[src/rtl/logic_unit_arbiter.sv]
// Two-port arbiter in front of a shared 32-bit XOR/OR/AND unit.
// One transaction in flight; the result is held on a per-port valid/ready response channel.
module logic_unit_arbiter #(
    parameter int unsigned BITS       = 32,
    parameter bit          FIXED_PRIO = 1'b0
) (
    input  logic            clk,
    input  logic            rst,
    input  logic [1:0]      req_valid,
    output logic [1:0]      req_ready,
    input  logic [BITS-1:0] a0,
    input  logic [BITS-1:0] b0,
    input  logic [1:0]      sel0,
    input  logic [BITS-1:0] a1,
    input  logic [BITS-1:0] b1,
    input  logic [1:0]      sel1,
    output logic [1:0]      rsp_valid,
    input  logic [1:0]      rsp_ready,
    output logic [BITS-1:0] rsp_data,
    output logic            busy
);

    typedef enum logic [1:0] {
        ST_IDLE = 2'b00,
        ST_EXEC = 2'b01,
        ST_RESP = 2'b10
    } state_t;

    state_t          state_r;
    state_t          state_nxt_s;
    logic            owner_r;
    logic            last_grant_r;
    logic [BITS-1:0] a_r;
    logic [BITS-1:0] b_r;
    logic [1:0]      sel_r;
    logic [BITS-1:0] result_r;
    logic [1:0]      rsp_valid_r;
    logic            busy_r;

    logic            hs_s;
    logic            window_s;
    logic            winner_s;
    logic            accept_s;
    logic [1:0]      req_ready_s;

    // sel = 11 deliberately aliases AND
    function automatic logic [BITS-1:0] lu_op(
        input logic [BITS-1:0] op_a,
        input logic [BITS-1:0] op_b,
        input logic [1:0]      op_sel
    );
        logic [BITS-1:0] res;
        case (op_sel)
            2'b00:   res = op_a ^ op_b;
            2'b01:   res = op_a | op_b;
            default: res = op_a & op_b;
        endcase
        return res;
    endfunction

    // Winner selection: single requester wins, ties go by priority mode
    always_comb begin
        winner_s = 1'b0;
        case (req_valid)
            2'b01:   winner_s = 1'b0;
            2'b10:   winner_s = 1'b1;
            2'b11:   winner_s = (FIXED_PRIO == 1'b1) ? 1'b0 : ~last_grant_r;
            default: winner_s = 1'b0;
        endcase
    end

    // Grant window is IDLE, or RESP in the cycle the owner takes its result
    always_comb begin
        hs_s        = 1'b0;
        window_s    = 1'b0;
        accept_s    = 1'b0;
        req_ready_s = 2'b00;
        if (state_r == ST_RESP) begin
            hs_s = rsp_ready[owner_r];
        end else begin
            hs_s = 1'b0;
        end
        window_s = (state_r == ST_IDLE) || hs_s;
        accept_s = window_s && (req_valid != 2'b00);
        if (accept_s) begin
            req_ready_s = winner_s ? 2'b10 : 2'b01;
        end else begin
            req_ready_s = 2'b00;
        end
    end

    // Next-state logic
    always_comb begin
        state_nxt_s = state_r;
        case (state_r)
            ST_IDLE: begin
                if (accept_s) begin
                    state_nxt_s = ST_EXEC;
                end else begin
                    state_nxt_s = ST_IDLE;
                end
            end
            ST_EXEC: begin
                state_nxt_s = ST_RESP;
            end
            ST_RESP: begin
                if (hs_s && accept_s) begin
                    state_nxt_s = ST_EXEC;
                end else if (hs_s) begin
                    state_nxt_s = ST_IDLE;
                end else begin
                    state_nxt_s = ST_RESP;
                end
            end
            default: begin
                state_nxt_s = ST_IDLE;
            end
        endcase
    end

    // State, operand capture, result and registered response flags
    always_ff @(posedge clk) begin
        if (rst) begin
            state_r      <= ST_IDLE;
            owner_r      <= 1'b0;
            last_grant_r <= 1'b1;
            a_r          <= '0;
            b_r          <= '0;
            sel_r        <= 2'b00;
            result_r     <= '0;
            rsp_valid_r  <= 2'b00;
            busy_r       <= 1'b0;
        end else begin
            state_r <= state_nxt_s;
            if (accept_s) begin
                owner_r      <= winner_s;
                last_grant_r <= winner_s;
                a_r          <= winner_s ? a1 : a0;
                b_r          <= winner_s ? b1 : b0;
                sel_r        <= winner_s ? sel1 : sel0;
            end
            if (state_r == ST_EXEC) begin
                result_r <= lu_op(a_r, b_r, sel_r);
            end
            // Owner cannot change on the EXEC->RESP edge, so owner_r is already correct
            if (state_nxt_s == ST_RESP) begin
                rsp_valid_r <= owner_r ? 2'b10 : 2'b01;
            end else begin
                rsp_valid_r <= 2'b00;
            end
            busy_r <= (state_nxt_s != ST_IDLE);
        end
    end

    assign req_ready = req_ready_s;
    assign rsp_valid = rsp_valid_r;
    assign rsp_data  = result_r;
    assign busy      = busy_r;

endmodule
[config.mk]
export PLATFORM = asap7
export DESIGN_NAME = logic_unit_arbiter
export DESIGN_NICKNAME = d
export VERILOG_FILES = /design/src/rtl/logic_unit_arbiter.sv
export SDC_FILE = /design/constraint.sdc
export NUM_CORES = 1
export LEC_CHECK = 0
export ABC_AREA = 1
export BUFFER_PORTS_ARGS = -buffer_cell BUFx2_ASAP7_75t_R
export CAP_MARGIN = 15
export CORE_MARGIN = 1
export CORE_UTILIZATION = 36
export CORNER = BC
export DETAILED_ROUTE_END_ITERATION = 7
export MAX_ROUTING_LAYER = M5
export PLACE_DENSITY_LB_ADDON = 0.3
export SLEW_MARGIN = 20
export SYNTH_ARGS = -nofsm -noshare
export SYNTH_HDL_FRONTEND = slang
export SYNTH_SLANG_ARGS = --single-unit
[constraint.sdc]
# times in ps, capacitances in fF
create_clock -name clk -period 410 [get_ports clk]
set_clock_uncertainty 15 [all_clocks]
set_input_delay 82 -clock clk [delete_from_list [all_inputs] [get_ports clk]]
set_output_delay 82 -clock clk [all_outputs]
set_load 5 [all_outputs]
# Word-level counts from Yosys, hierarchy flattened
# Cells that the tools add are included.
# totals
regBits	105
out_inout_bits	37
# classes
magnitude_cmp	1
eq_ne	6
n_mux	15
n_bitwise	5
reduce_logical	8
# ops
operator	n
$mux W32	2
$pmux W32 S2	1
$and A32 B32 Y32	1
$or A32 B32 Y32	1
$xor A32 B32 Y32	1
$mux W2	6
$eq A2 B2 Y1 const B	4
$pmux W2 S3	1
$eq A2 B1 Y1 const B	2
$logic_not A2 Y1	2
$mux W1	4
$reduce_bool A2 Y1	2
$logic_and A1 B1 Y1	2
$lt A1 B2 Y1 const B	1
$not A1 Y1	2
$pmux W1 S2	1
$reduce_or A2 Y1	1
$logic_or A1 B1 Y1	1

# Longest topological paths before layout
# Gate-level depths: netlist of the first run.
# depth
depth_word	11
ltp_mapped	9
ltp_nobuf	6

# Worst setup path after synthesis of the first run
# Ideal clock, no wire load.
# synth_path
path_type	input to output
from	in rsp_ready[0]
to	out req_ready[1]
arrival_ps	176.5
required_time_ps	313.0
setup_slack_ps	136.5
cell_stages	5
n_path_buf	2
cell_sequence	AOI21x1 AOI21x1 BUFx6f BUFx2 AND2x2
# synth_via
elab_chain_cells	6
# synth_rtl
element	line	text
start: declaration	18	input logic [1:0] rsp_ready,
$mux W1 (implied by the code) (2 in a row)	79	hs_s = rsp_ready[owner_r];
$mux W1	78	if (state_r == ST_RESP) begin
$logic_or A1 B1 Y1	83	window_s = (state_r == ST_IDLE) || hs_s;
$logic_and A1 B1 Y1	84	accept_s = window_s && (req_valid != 2'b00);
$mux W2	85	if (accept_s) begin
end: declaration	10	output logic [1:0] req_ready,
# No other way between the ends. The select of a mux whose other input is x is not followed.

# Worst setup path after layout of the first run
# layout_path
from	reg owner_r
to	out req_ready[0]
# layout_via
elab_chain_cells	6
# layout_rtl
element	line	text
start: declaration	31	logic owner_r;
start signal: assignment	136	owner_r <= winner_s;
$mux W1 (implied by the code) (2 in a row)	79	
$mux W1	78	
$logic_or A1 B1 Y1	83	
$logic_and A1 B1 Y1	84	
$mux W2	85	
# No other way between the ends. The select of a mux whose other input is x is not followed.

==> results of run 1 <==
per-stage QoR:
stage               hold slack, ps  cell area [sq um]  worst slack (ps)  util (%)
floorplan                     24.9                109               137         -
global placement              31.7                122               140      40.8
detailed placement            29.9                122               139      40.8
CTS                           30.4                124               116      41.6
global route                  32.1                124               110      41.6
finish                        30.3                124               119      41.6
final cells by class:
type                    instances  share of cell area [%]
clock buffers                  14                    1.58
clock inverters                 2                   0.141
inverters                     111                    3.97
multi-input cells             675                    54.9
flip-flops and latches        105                    24.6
well taps                     128                    3.00
repair buffers                192                    11.8
worst max-delay path, delay by kind of cell (launching register included):
kind	cells	cell delay [ps]
compound gates	1	19
buf+inv	2	34
simple gates	2	38
flops	1	50
sequential cells by signal, summed over array words and instances (netlist names):
register,cells
owner_r,1
rsp_data,32
last_grant_r,1
busy,1
a_r,32
b_r,32
sel_r,2
state_r,2
rsp_valid,2
cell usage in the layout (no fill, tap or decap):
cell        n
DFFHQNx1  105
NOR2x2     60
AOI21x1    38
BUFx6f      7
AOI211x1    2
BUFx24      1
INVx3       2
AO21x1     32
INVx5       1
OAI21x1    69
INVx2       1
NAND2x1   264
BUFx12      2
NAND2x2     2
BUFx2     176
BUFx4       9
AND2x2     36
INVx4       1
BUFx3      11
INVx1     108
NOR2x1    139
NAND3x1    33
cell families (layout without fill, tap and decap cells):
group                  count (synthesis)  in the layout  share of synthesized area [%]
DFF                                  105            105                           28.1
and+or+nand+nor                      534            534                           48.4
AOI/OAI and AO/OA                    141            141                           14.4
buffers and inverters                165            319                           9.10
power breakdown:
group          switching (mW)  total, mW  internal (mW)
clock network           0.136      0.263          0.128
logic                   0.280      0.452          0.171
registers              0.0327      0.478          0.445
routing by layer:
layer | global-route usage, % | share of wire [%] | up-vias
M3 | 14.5 | 49 | 270
M4 | 1.47 | 4.9 | 119
M5 | 3.16 | 6.4 | 0
M6 | - | 0 | 0
M1 | - | - | 3147
M7 | - | 0 | -
M2 | 15.0 | 40 | 3711
path summary, 6_finish.rpt:
kind	cells past startpoint	from	slack [ps]	end
worst min-delay path	1	owner_r$_SDFFE_PP0P_	30	rsp_valid[1]$_SDFF_PP0_
worst min register to register	1	owner_r$_SDFFE_PP0P_	30	rsp_valid[1]$_SDFF_PP0_
worst max-delay path	5	owner_r$_SDFFE_PP0P_	119	req_ready[0]
worst max register to register	6	owner_r$_SDFFE_PP0P_	179	b_r[8]$_SDFFE_PP0P_
==> results.py, run 1 <==
metrics = {
    "critical_path": {
        "cp-start-kind": "register",
        "critical_path.max_stage_delay_ps": 50,
        "path_cells": "INVx2, NAND2x2, AOI21x1, AND2x2, BUFx2",
        "arrival_ps": 194,
        "required_ps": 313,
        "crit_type": "reg2out",
        "slowest_stage": "DFFHQNx1",
        "critPathMaxFanout": 4,
        "end_kind": "output port",
    },
    "synth": {
        "synthArstFlopShare_pct": 0,
        "ys_warn_count": 1,
        "yosys_register_bits": 105,
        "synthesis.nets": 1083,
        "synth.distinct_cells": 19,
        "syn_area_sq_um": 109,
        "synth_area_leaders": "DFFHQNx1 (28%), NAND2x1 (21%), NOR2x1 (11%)",
        "synth.most_common_cell": "NAND2x1",
        "synthTopCellsByCount": "NAND2x1 (265), NOR2x1 (139), INVx1 (109)",
        "yosysSeqAreaShare_pct": 28.1,
        "synth.top_cell.area_share_pct": 28.1,
        "synth_top_area_cell": "DFFHQNx1",
        "synth_top_flop_cell": "DFFHQNx1",
        "avgSynthCellArea_sq_um": 0.115,
        "syn_inst": 945,
    },
    "timing": {
        "finalHoldViolations": 0,
        "finalSetupTns_ps": 0,
        "finalCriticalPeriod_ps": 291,
        "max_clock_freq_mhz": 3430,
        "drv_slew": 0,
        "fin_crit_sh_pct": 71.0,
        "max_slew_margin_pct": 50.8,
        "tightest_slew_ps": 157,
        "rsz0062_at_grt": "no",
        "setup_violations": 0,
    },
    "die": {
        "placementRows": 64,
        "core_sq_um": 300,
        "die-height_um": 19.4,
        "dieArea_sq_um": 376,
        "io_pins": 175,
        "start_util_pct": 36.3,
        "die_x_um": 19.4,
    },
    "global_route": {
        "grt_overflow": 0,
        "grt_usage_pct": 9.12,
        "first_global_vias": 7189,
        "grt_max_degree": 71,
        "grt_pass1_wl_um": 3430,
    },
    "route": {
        "ant_nets": 0,
        "drt-initial-drc-count": 79,
        "m2_length_um": 840,
        "route.detailed.wl_per_inst_um": 1.71,
        "wl_um": 2100,
        "dr.pass1.iters": 3,
        "vias": 7247,
        "drc": 0,
        "viasPerCell": 5.91,
        "wl_m4_um": 104,
        "wl_m3_um": 1020,
    },
    "power": {
        "cellPowerDensity_mw_per_mm2": 9580,
        "power_leakage_nw": 75.9,
        "power_mw": 1.19,
        "ir_drop_mv": 1.83,
    },
    "placement": {
        "place.gp.congestion": 0.590,
        "portBuffers": 174,
        "dp_hpwl_um": 1540,
        "dp_cells": 1211,
    },
    "final_layout": {
        "fin_cells": 1227,
        "diodes": 0,
        "num-fill-cells": 1563,
        "fin_nets": 1232,
        "area_growth_pct": 14.4,
        "multi_input_comb_area_sq_um": 68.4,
        "drive_gt1_share_pct": 28.1,
        "regArea_sq_um": 30.6,
    },
    "cts": {
        "postCtsSetupBuffers": 0,
        "cts_resized": 0,
        "root_buffer": "BUFx4",
        "cts_made_buffers": 9,
        "cts_hold_buf": 0,
        "cts_tree": "built",
        "h-tree-depth": 3,
        "clk_pin_slew_ps": 24,
        "cts_buffer_depth": 2,
        "clk_latency_ps": 50,
        "cts.sinks": 105,
    },
    "job": {
        "max-cap-violations": 0,
    },
    "min_path": {
        "hold_class": "reg2reg",
    },
    "run_status": {
        "status": "finished clean",
    },
}
(Power assumes the default switching activity.)
==> run 2, diff against run 1 <==
--- a/config.mk
+++ b/config.mk
@@ -5,7 +5,7 @@
 export SDC_FILE = /design/constraint.sdc
 export NUM_CORES = 1
 export LEC_CHECK = 0
-export ABC_AREA = 1
+export ABC_AREA = 0
 export BUFFER_PORTS_ARGS = -buffer_cell BUFx2_ASAP7_75t_R
 export CAP_MARGIN = 15
 export CORE_MARGIN = 1
==> constraint.sdc (replaced) <==
# times in ps, capacitances in fF
create_clock -name clk -period 260 [get_ports clk]
set_clock_uncertainty 15 [all_clocks]
set_input_delay 52 -clock clk [delete_from_list [all_inputs] [get_ports clk]]
set_output_delay 52 -clock clk [all_outputs]
set_load 5 [all_outputs]
==> run 2 against run 1 <==
- area after synthesis is 19% lower
- total power grew 40%
- global-route usage is 2.0 points higher
- worst setup slack worse by 110 ps
- clock-buffer cell count is the same
- critical path depth shrank 1
- sequential power increased by 59%
- register-to-register slack lost 120 ps
- final cell count is 18% lower
- design area down 17%
- sequential cell count unchanged
- die area fell by 17%
==> results.py, run 2 <==
metrics = {
    "timing": {
        "setup_violations": 0,
        "finalSetupTns_ps": 0,
        "max_slew_margin_pct": 72.0,
        "rsz0062_at_grt": "no",
        "finalCriticalPeriod_ps": 252,
        "finalHoldViolations": 0,
        "tightest_slew_ps": 89.5,
        "drv_slew": 0,
        "fin_crit_sh_pct": 96.7,
        "max_clock_freq_mhz": 3980,
    },
    "placement": {
        "dp_cells": 986,
        "place.gp.congestion": 0.563,
        "dp_hpwl_um": 1500,
        "portBuffers": 174,
    },
    "global_route": {
        "grt_usage_pct": 11.1,
        "grt_overflow": 0,
        "grt_pass1_wl_um": 3490,
        "first_global_vias": 6917,
        "grt_max_degree": 61,
    },
    "die": {
        "io_pins": 175,
        "die-height_um": 17.7,
        "core_sq_um": 240,
        "die_x_um": 17.7,
        "placementRows": 57,
        "dieArea_sq_um": 312,
        "start_util_pct": 36.8,
    },
    "critical_path": {
        "rr_worst_depth": 5,
        "reg2reg_to": "a_r[17]$_SDFFE_PP0P_",
        "arrival_ps": 185,
        "critPathMaxFanout": 5,
        "required_ps": 193,
        "cp-start-kind": "register",
        "r2r_setup_slack_ps": 54,
        "crit_type": "reg2out",
        "r2r_start": "owner_r$_SDFFE_PP0P_",
        "end_kind": "output port",
    },
    "synth": {
        "synth.top_cell.area_share_pct": 34.6,
        "synthArstFlopShare_pct": 0,
        "synth_area_leaders": "DFFHQNx1 (35%), OA211x2 (18%), AO21x1 (15%)",
        "synthesis.nets": 889,
        "yosysSeqAreaShare_pct": 34.6,
        "avgSynthCellArea_sq_um": 0.118,
        "synth.most_common_cell": "AO21x1",
        "synth.distinct_cells": 24,
        "synthTopCellsByCount": "AO21x1 (149), OA211x2 (133), DFFHQNx1 (105), INVx1 (105), BUFx2 (57)",
        "ys_warn_count": 1,
        "synth_top_flop_cell": "DFFHQNx1",
        "yosys_register_bits": 105,
        "syn_area_sq_um": 88.5,
        "synth_top_area_cell": "DFFHQNx1",
        "syn_inst": 751,
    },
    "final_layout": {
        "num-fill-cells": 1290,
        "fin_cells": 1004,
        "drive_gt1_share_pct": 45.5,
        "mostFrequentLayoutCells": "BUFx2 (174), AO21x1 (149), OA211x2 (133)",
        "multi_input_comb_area_sq_um": 47.2,
        "area_growth_pct": 16.1,
        "regArea_sq_um": 30.6,
        "fin_nets": 1023,
        "diodes": 0,
        "final_common_cell": "BUFx2",
        "post-route-util_pct": 42.8,
    },
    "cts": {
        "cts_hold_buf": 0,
        "h-tree-depth": 3,
        "clk_pin_slew_ps": 24,
        "root_buffer": "BUFx4",
        "cts_buffer_depth": 2,
        "cts_tree": "built",
        "cts_made_buffers": 9,
        "cts.sinks": 105,
        "clk_latency_ps": 50,
    },
    "min_path": {
        "hold_class": "in2reg",
        "min-delay-start": "b0[23]",
        "hold_path_depth": 3,
        "holdPathEnd": "b_r[23]$_SDFFE_PP0P_",
    },
    "job": {
        "max-cap-violations": 0,
    },
    "route": {
        "ant_nets": 0,
        "wl_m4_um": 169,
        "vias": 7330,
        "drt-initial-drc-count": 153,
        "wl_um": 2270,
        "dr.pass1.iters": 3,
        "viasPerCell": 7.30,
        "wl_m3_um": 1030,
        "m2_length_um": 954,
        "route.detailed.wl_per_inst_um": 2.26,
        "drc": 0,
    },
    "power": {
        "power_leakage_nw": 59.6,
        "net-switching-power_mw": 0.533,
        "ir_drop_mv": 3.85,
        "p_seq_share_pct": 45.3,
        "power.internal_mw": 1.14,
        "cellPowerDensity_mw_per_mm2": 16300,
        "clkPwrFrac_pct": 21.8,
        "p_sw_share_pct": 31.9,
        "p_comb_share_pct": 32.9,
    },
    "run_status": {
        "status": "finished clean",
    },
}
[run 2: how the worst max path moves through the flow]
| stage | startpoint | endpoint | slack, ps | cells after the start |
|---|---|---|---|---|
| floorplan | rsp_ready[0] | req_ready[0] | 48 | 4 |
| global placement | req_valid[1] | b_r[17]$_SDFFE_PP0P_ | 39 | 5 |
| detailed placement | req_valid[1] | a_r[16]$_SDFFE_PP0P_ | 36 | 5 |
| CTS | owner_r$_SDFFE_PP0P_ | req_ready[0] | 3 | 4 |
| global route | owner_r$_SDFFE_PP0P_ | req_ready[1] | 0.9 | 4 |
| finish | owner_r$_SDFFE_PP0P_ | req_ready[0] | 8 | 4 |
[run 2: final cells by class]
| class | instances | share of cell area [%] |
|---|---|---|
| inverter | 106 | 4.53 |
| clock inverter | 2 | 0.213 |
| tap | 114 | 3.23 |
| sequential | 105 | 29.8 |
| clock buffer | 14 | 1.53 |
| multi-input combinational | 465 | 45.9 |
| timing repair buffer | 198 | 14.7 |
[run 2: cell families after synthesis]
family                 after synthesis  synth area share (%)
AOI/OAI and AO/OA                  371                  43.8
buffers and inverters              181                  12.0
DFF                                105                  34.6
and+or+nand+nor                     94                  9.52
[run 2: critical path: stages (launching register included)]
cell	delay [ps]
DFFHQNx2	51
INVx2	12
AO211x2	28
AND3x1	24
BUFx3	19
[run 2: through the flow]
stage	setup slack (ps)	hold slack [ps]	power [mW]	cell area, sq um
2_1_floorplan	47.7	27.9	1.23	88.5
3_5_place_dp	36.0	28.5	1.33	101
5_1_grt	0.896	14.0	1.72	103
6_report	8.46	17.2	1.67	103
3_3_place_gp	39.1	28.2	1.33	101
4_1_cts	3.09	15.2	1.68	103
[run 2: routing by layer]
layer  global-route usage, %  vias to the layer above  share of wire (%)
M1                         -                     2919                  -
M4                      2.03                      112                7.5
M7                         -                        -                  0
M6                         -                        0                  0
M3                      16.4                      412                 46
M5                      3.37                        0                4.8
M2                      20.0                     3887                 42
[run 2: power groups by stage]
stage          registers, mW  logic (mW)  clock network, mW
2_1_floorplan          0.775       0.460                  0
3_3_place_gp           0.781       0.547                  0
3_5_place_dp           0.781       0.548                  0
4_1_cts                0.758       0.551              0.369
5_1_grt                0.763       0.575              0.386
6_report               0.758       0.550              0.365
[run 2: what timing repair did]
action,4_1_cts,5_1_grt
hold endpoints to repair,0,0
setup buffers,2,0
setup endpoints to repair,1,1
pin swaps,0,1
gates resized for setup,1,1
==> run 3, diff against run 2 <==
--- a/config.mk
+++ b/config.mk
@@ -9,11 +9,12 @@
 export BUFFER_PORTS_ARGS = -buffer_cell BUFx2_ASAP7_75t_R
 export CAP_MARGIN = 15
 export CORE_MARGIN = 1
-export CORE_UTILIZATION = 36
+export CORE_UTILIZATION = 35
 export CORNER = BC
 export DETAILED_ROUTE_END_ITERATION = 7
 export MAX_ROUTING_LAYER = M5
 export PLACE_DENSITY_LB_ADDON = 0.3
+export SETUP_SLACK_MARGIN = 10.0
 export SLEW_MARGIN = 20
 export SYNTH_ARGS = -nofsm -noshare
 export SYNTH_HDL_FRONTEND = slang
==> run 3 against run 2 <==
- clock power is 18% higher
- sequential share of layout area is 0.19 points lower
- sequential cell count stayed put
- die area is 2.5% higher
- maximum frequency is 2.0% higher
- utilization is 1.0 points lower
- critical path depth stayed put
- global-route usage is 0.46 points lower
- worst setup slack better by 4.9 ps
- clock-buffer cell count stayed put
- highest routed layer unchanged
- worst hold slack worse by 1.2 ps
- combinational power hardly changed
==> results.py, run 3 (same netlist as run 2, synthesis figures left out) <==
metrics = {
    "die": {
        "die_x_um": 17.9,
        "die-height_um": 17.9,
        "start_util_pct": 35.7,
        "placementRows": 58,
        "io_pins": 175,
        "core_sq_um": 248,
        "dieArea_sq_um": 320,
    },
    "job": {
        "max-cap-violations": 0,
    },
    "route": {
        "ant_nets": 0,
        "wl_um": 2210,
        "m2_length_um": 941,
        "drt-initial-drc-count": 268,
        "vias": 7215,
        "wl_m4_um": 146,
        "wl_m3_um": 996,
        "drc": 0,
        "viasPerCell": 7.14,
        "route.detailed.wl_per_inst_um": 2.19,
        "dr.pass1.iters": 4,
    },
    "global_route": {
        "grt_max_degree": 50,
        "grt_pass1_wl_um": 3380,
        "first_global_vias": 6822,
        "grt_usage_pct": 10.7,
        "grt_overflow": 0,
    },
    "placement": {
        "dp_hpwl_um": 1520,
        "portBuffers": 174,
        "dp_slack_ps": 22.2,
        "place.gp.congestion": 0.572,
    },
    "power": {
        "ir_drop_mv": 3.50,
        "cellPowerDensity_mw_per_mm2": 16800,
        "power_mw": 1.74,
        "power_leakage_nw": 60.3,
    },
    "final_layout": {
        "drive_gt1_share_pct": 45.7,
        "area_growth_pct": 16.9,
        "diodes": 0,
        "final_common_cell": "BUFx2",
        "mostFrequentLayoutCells": "BUFx2 (173), AO21x1 (149), OA211x2 (133)",
        "fin_nets": 1027,
    },
    "timing": {
        "setup_ws_ps": 13.4,
        "finalSetupTns_ps": 0,
        "max_slew_margin_pct": 62.8,
        "max_clock_freq_mhz": 4060,
        "tightest_slew_ps": 119,
        "setup_violations": 0,
        "finalCriticalPeriod_ps": 247,
        "fin_crit_sh_pct": 94.8,
        "finalHoldViolations": 0,
        "whs_ps": 16.1,
        "drv_slew": 0,
        "rsz0062_at_grt": "yes",
    },
    "critical_path": {
        "r2r_start": "owner_r$_SDFFE_PP0P_",
        "end_kind": "output port",
        "rr_worst_depth": 6,
        "critPathMaxFanout": 5,
        "arrival_ps": 180,
        "crit_type": "reg2out",
        "cp-start-kind": "register",
        "critical_path.startpoint": "owner_r$_SDFFE_PP0P_",
        "required_ps": 193,
    },
    "cts": {
        "root_buffer": "BUFx4",
        "cts_tree": "built",
        "clk_latency_ps": 50,
        "cts_buffer_depth": 2,
        "clk_pin_slew_ps": 26,
        "h-tree-depth": 3,
        "cts.sinks": 105,
        "cts_made_buffers": 9,
    },
    "run_status": {
        "status": "finished clean",
    },
    "min_path": {
        "min-delay-start": "b0[8]",
        "hold_class": "in2reg",
        "hold_path_depth": 3,
    },
}
==> run 3: cell count changes in the layout (fill, tap and decap cells not counted), sizes merged <==
cell / previous run / this run
BUF: 212 / 216
==> run 3: power by group <==
group / leakage (nW) / internal (mW) / switching (mW) / total, mW
Combinational: 41.4 / 0.292 / 0.259 / 0.552
Sequential: 17.0 / 0.700 / 0.0569 / 0.757
Clock: 1.97 / 0.221 / 0.211 / 0.432
==> run 3: per-layer routing <==
layer  up-vias  GRT usage, %  share of wire, %
M7           -             -                 0
M6           0             -                 0
M5           0          3.44               5.7
M4         122          1.45               6.6
M3         366          15.6                45
M2        3800          19.7                43
M1        2927             -                 -
==> run 3: stage by stage <==
stage | area, sq um | utilization, % | cells
2_1_floorplan | 88.5 | - | 751
3_3_place_gp | 101 | 40.7 | 991
3_5_place_dp | 101 | 40.7 | 991
4_1_cts | 103 | 41.7 | 1010
5_1_grt | 103 | 41.8 | 1010
6_report | 103 | 41.8 | 1010
==> run 3: repair_timing <==
item	in CTS	in global routing
setup buffers	3	0
endpoints found under the setup margin	2	2
hold buffers	0	0
pin swaps	0	2
resized for setup	2	1
==> run 3: layout make-up <==
class                   count  area [sq um]
fillers                  1357           144
multi-input cells         465          47.2
flip-flops and latches    105          30.6
repair buffers            202          15.3
inverters                 106          4.65
well taps                 116          3.38
clock buffers              14          2.13
clock inverters             2         0.146
==> run 3: worst paths after layout <==
check	end	slack (ps)
hold / removal	b_r[8]$_SDFFE_PP0P_	16
setup reg to reg	b_r[26]$_SDFFE_PP0P_	41
hold reg to reg	rsp_data[17]$_SDFFE_PP0P_	29
setup / recovery	req_ready[0]	13
==> run 3: worst max-delay path, stage by stage, from the launching register on <==
cell      delay (ps)
DFFHQNx2          49
AND2x2            19
AO211x2           22
AND3x1            20
BUFx3             17
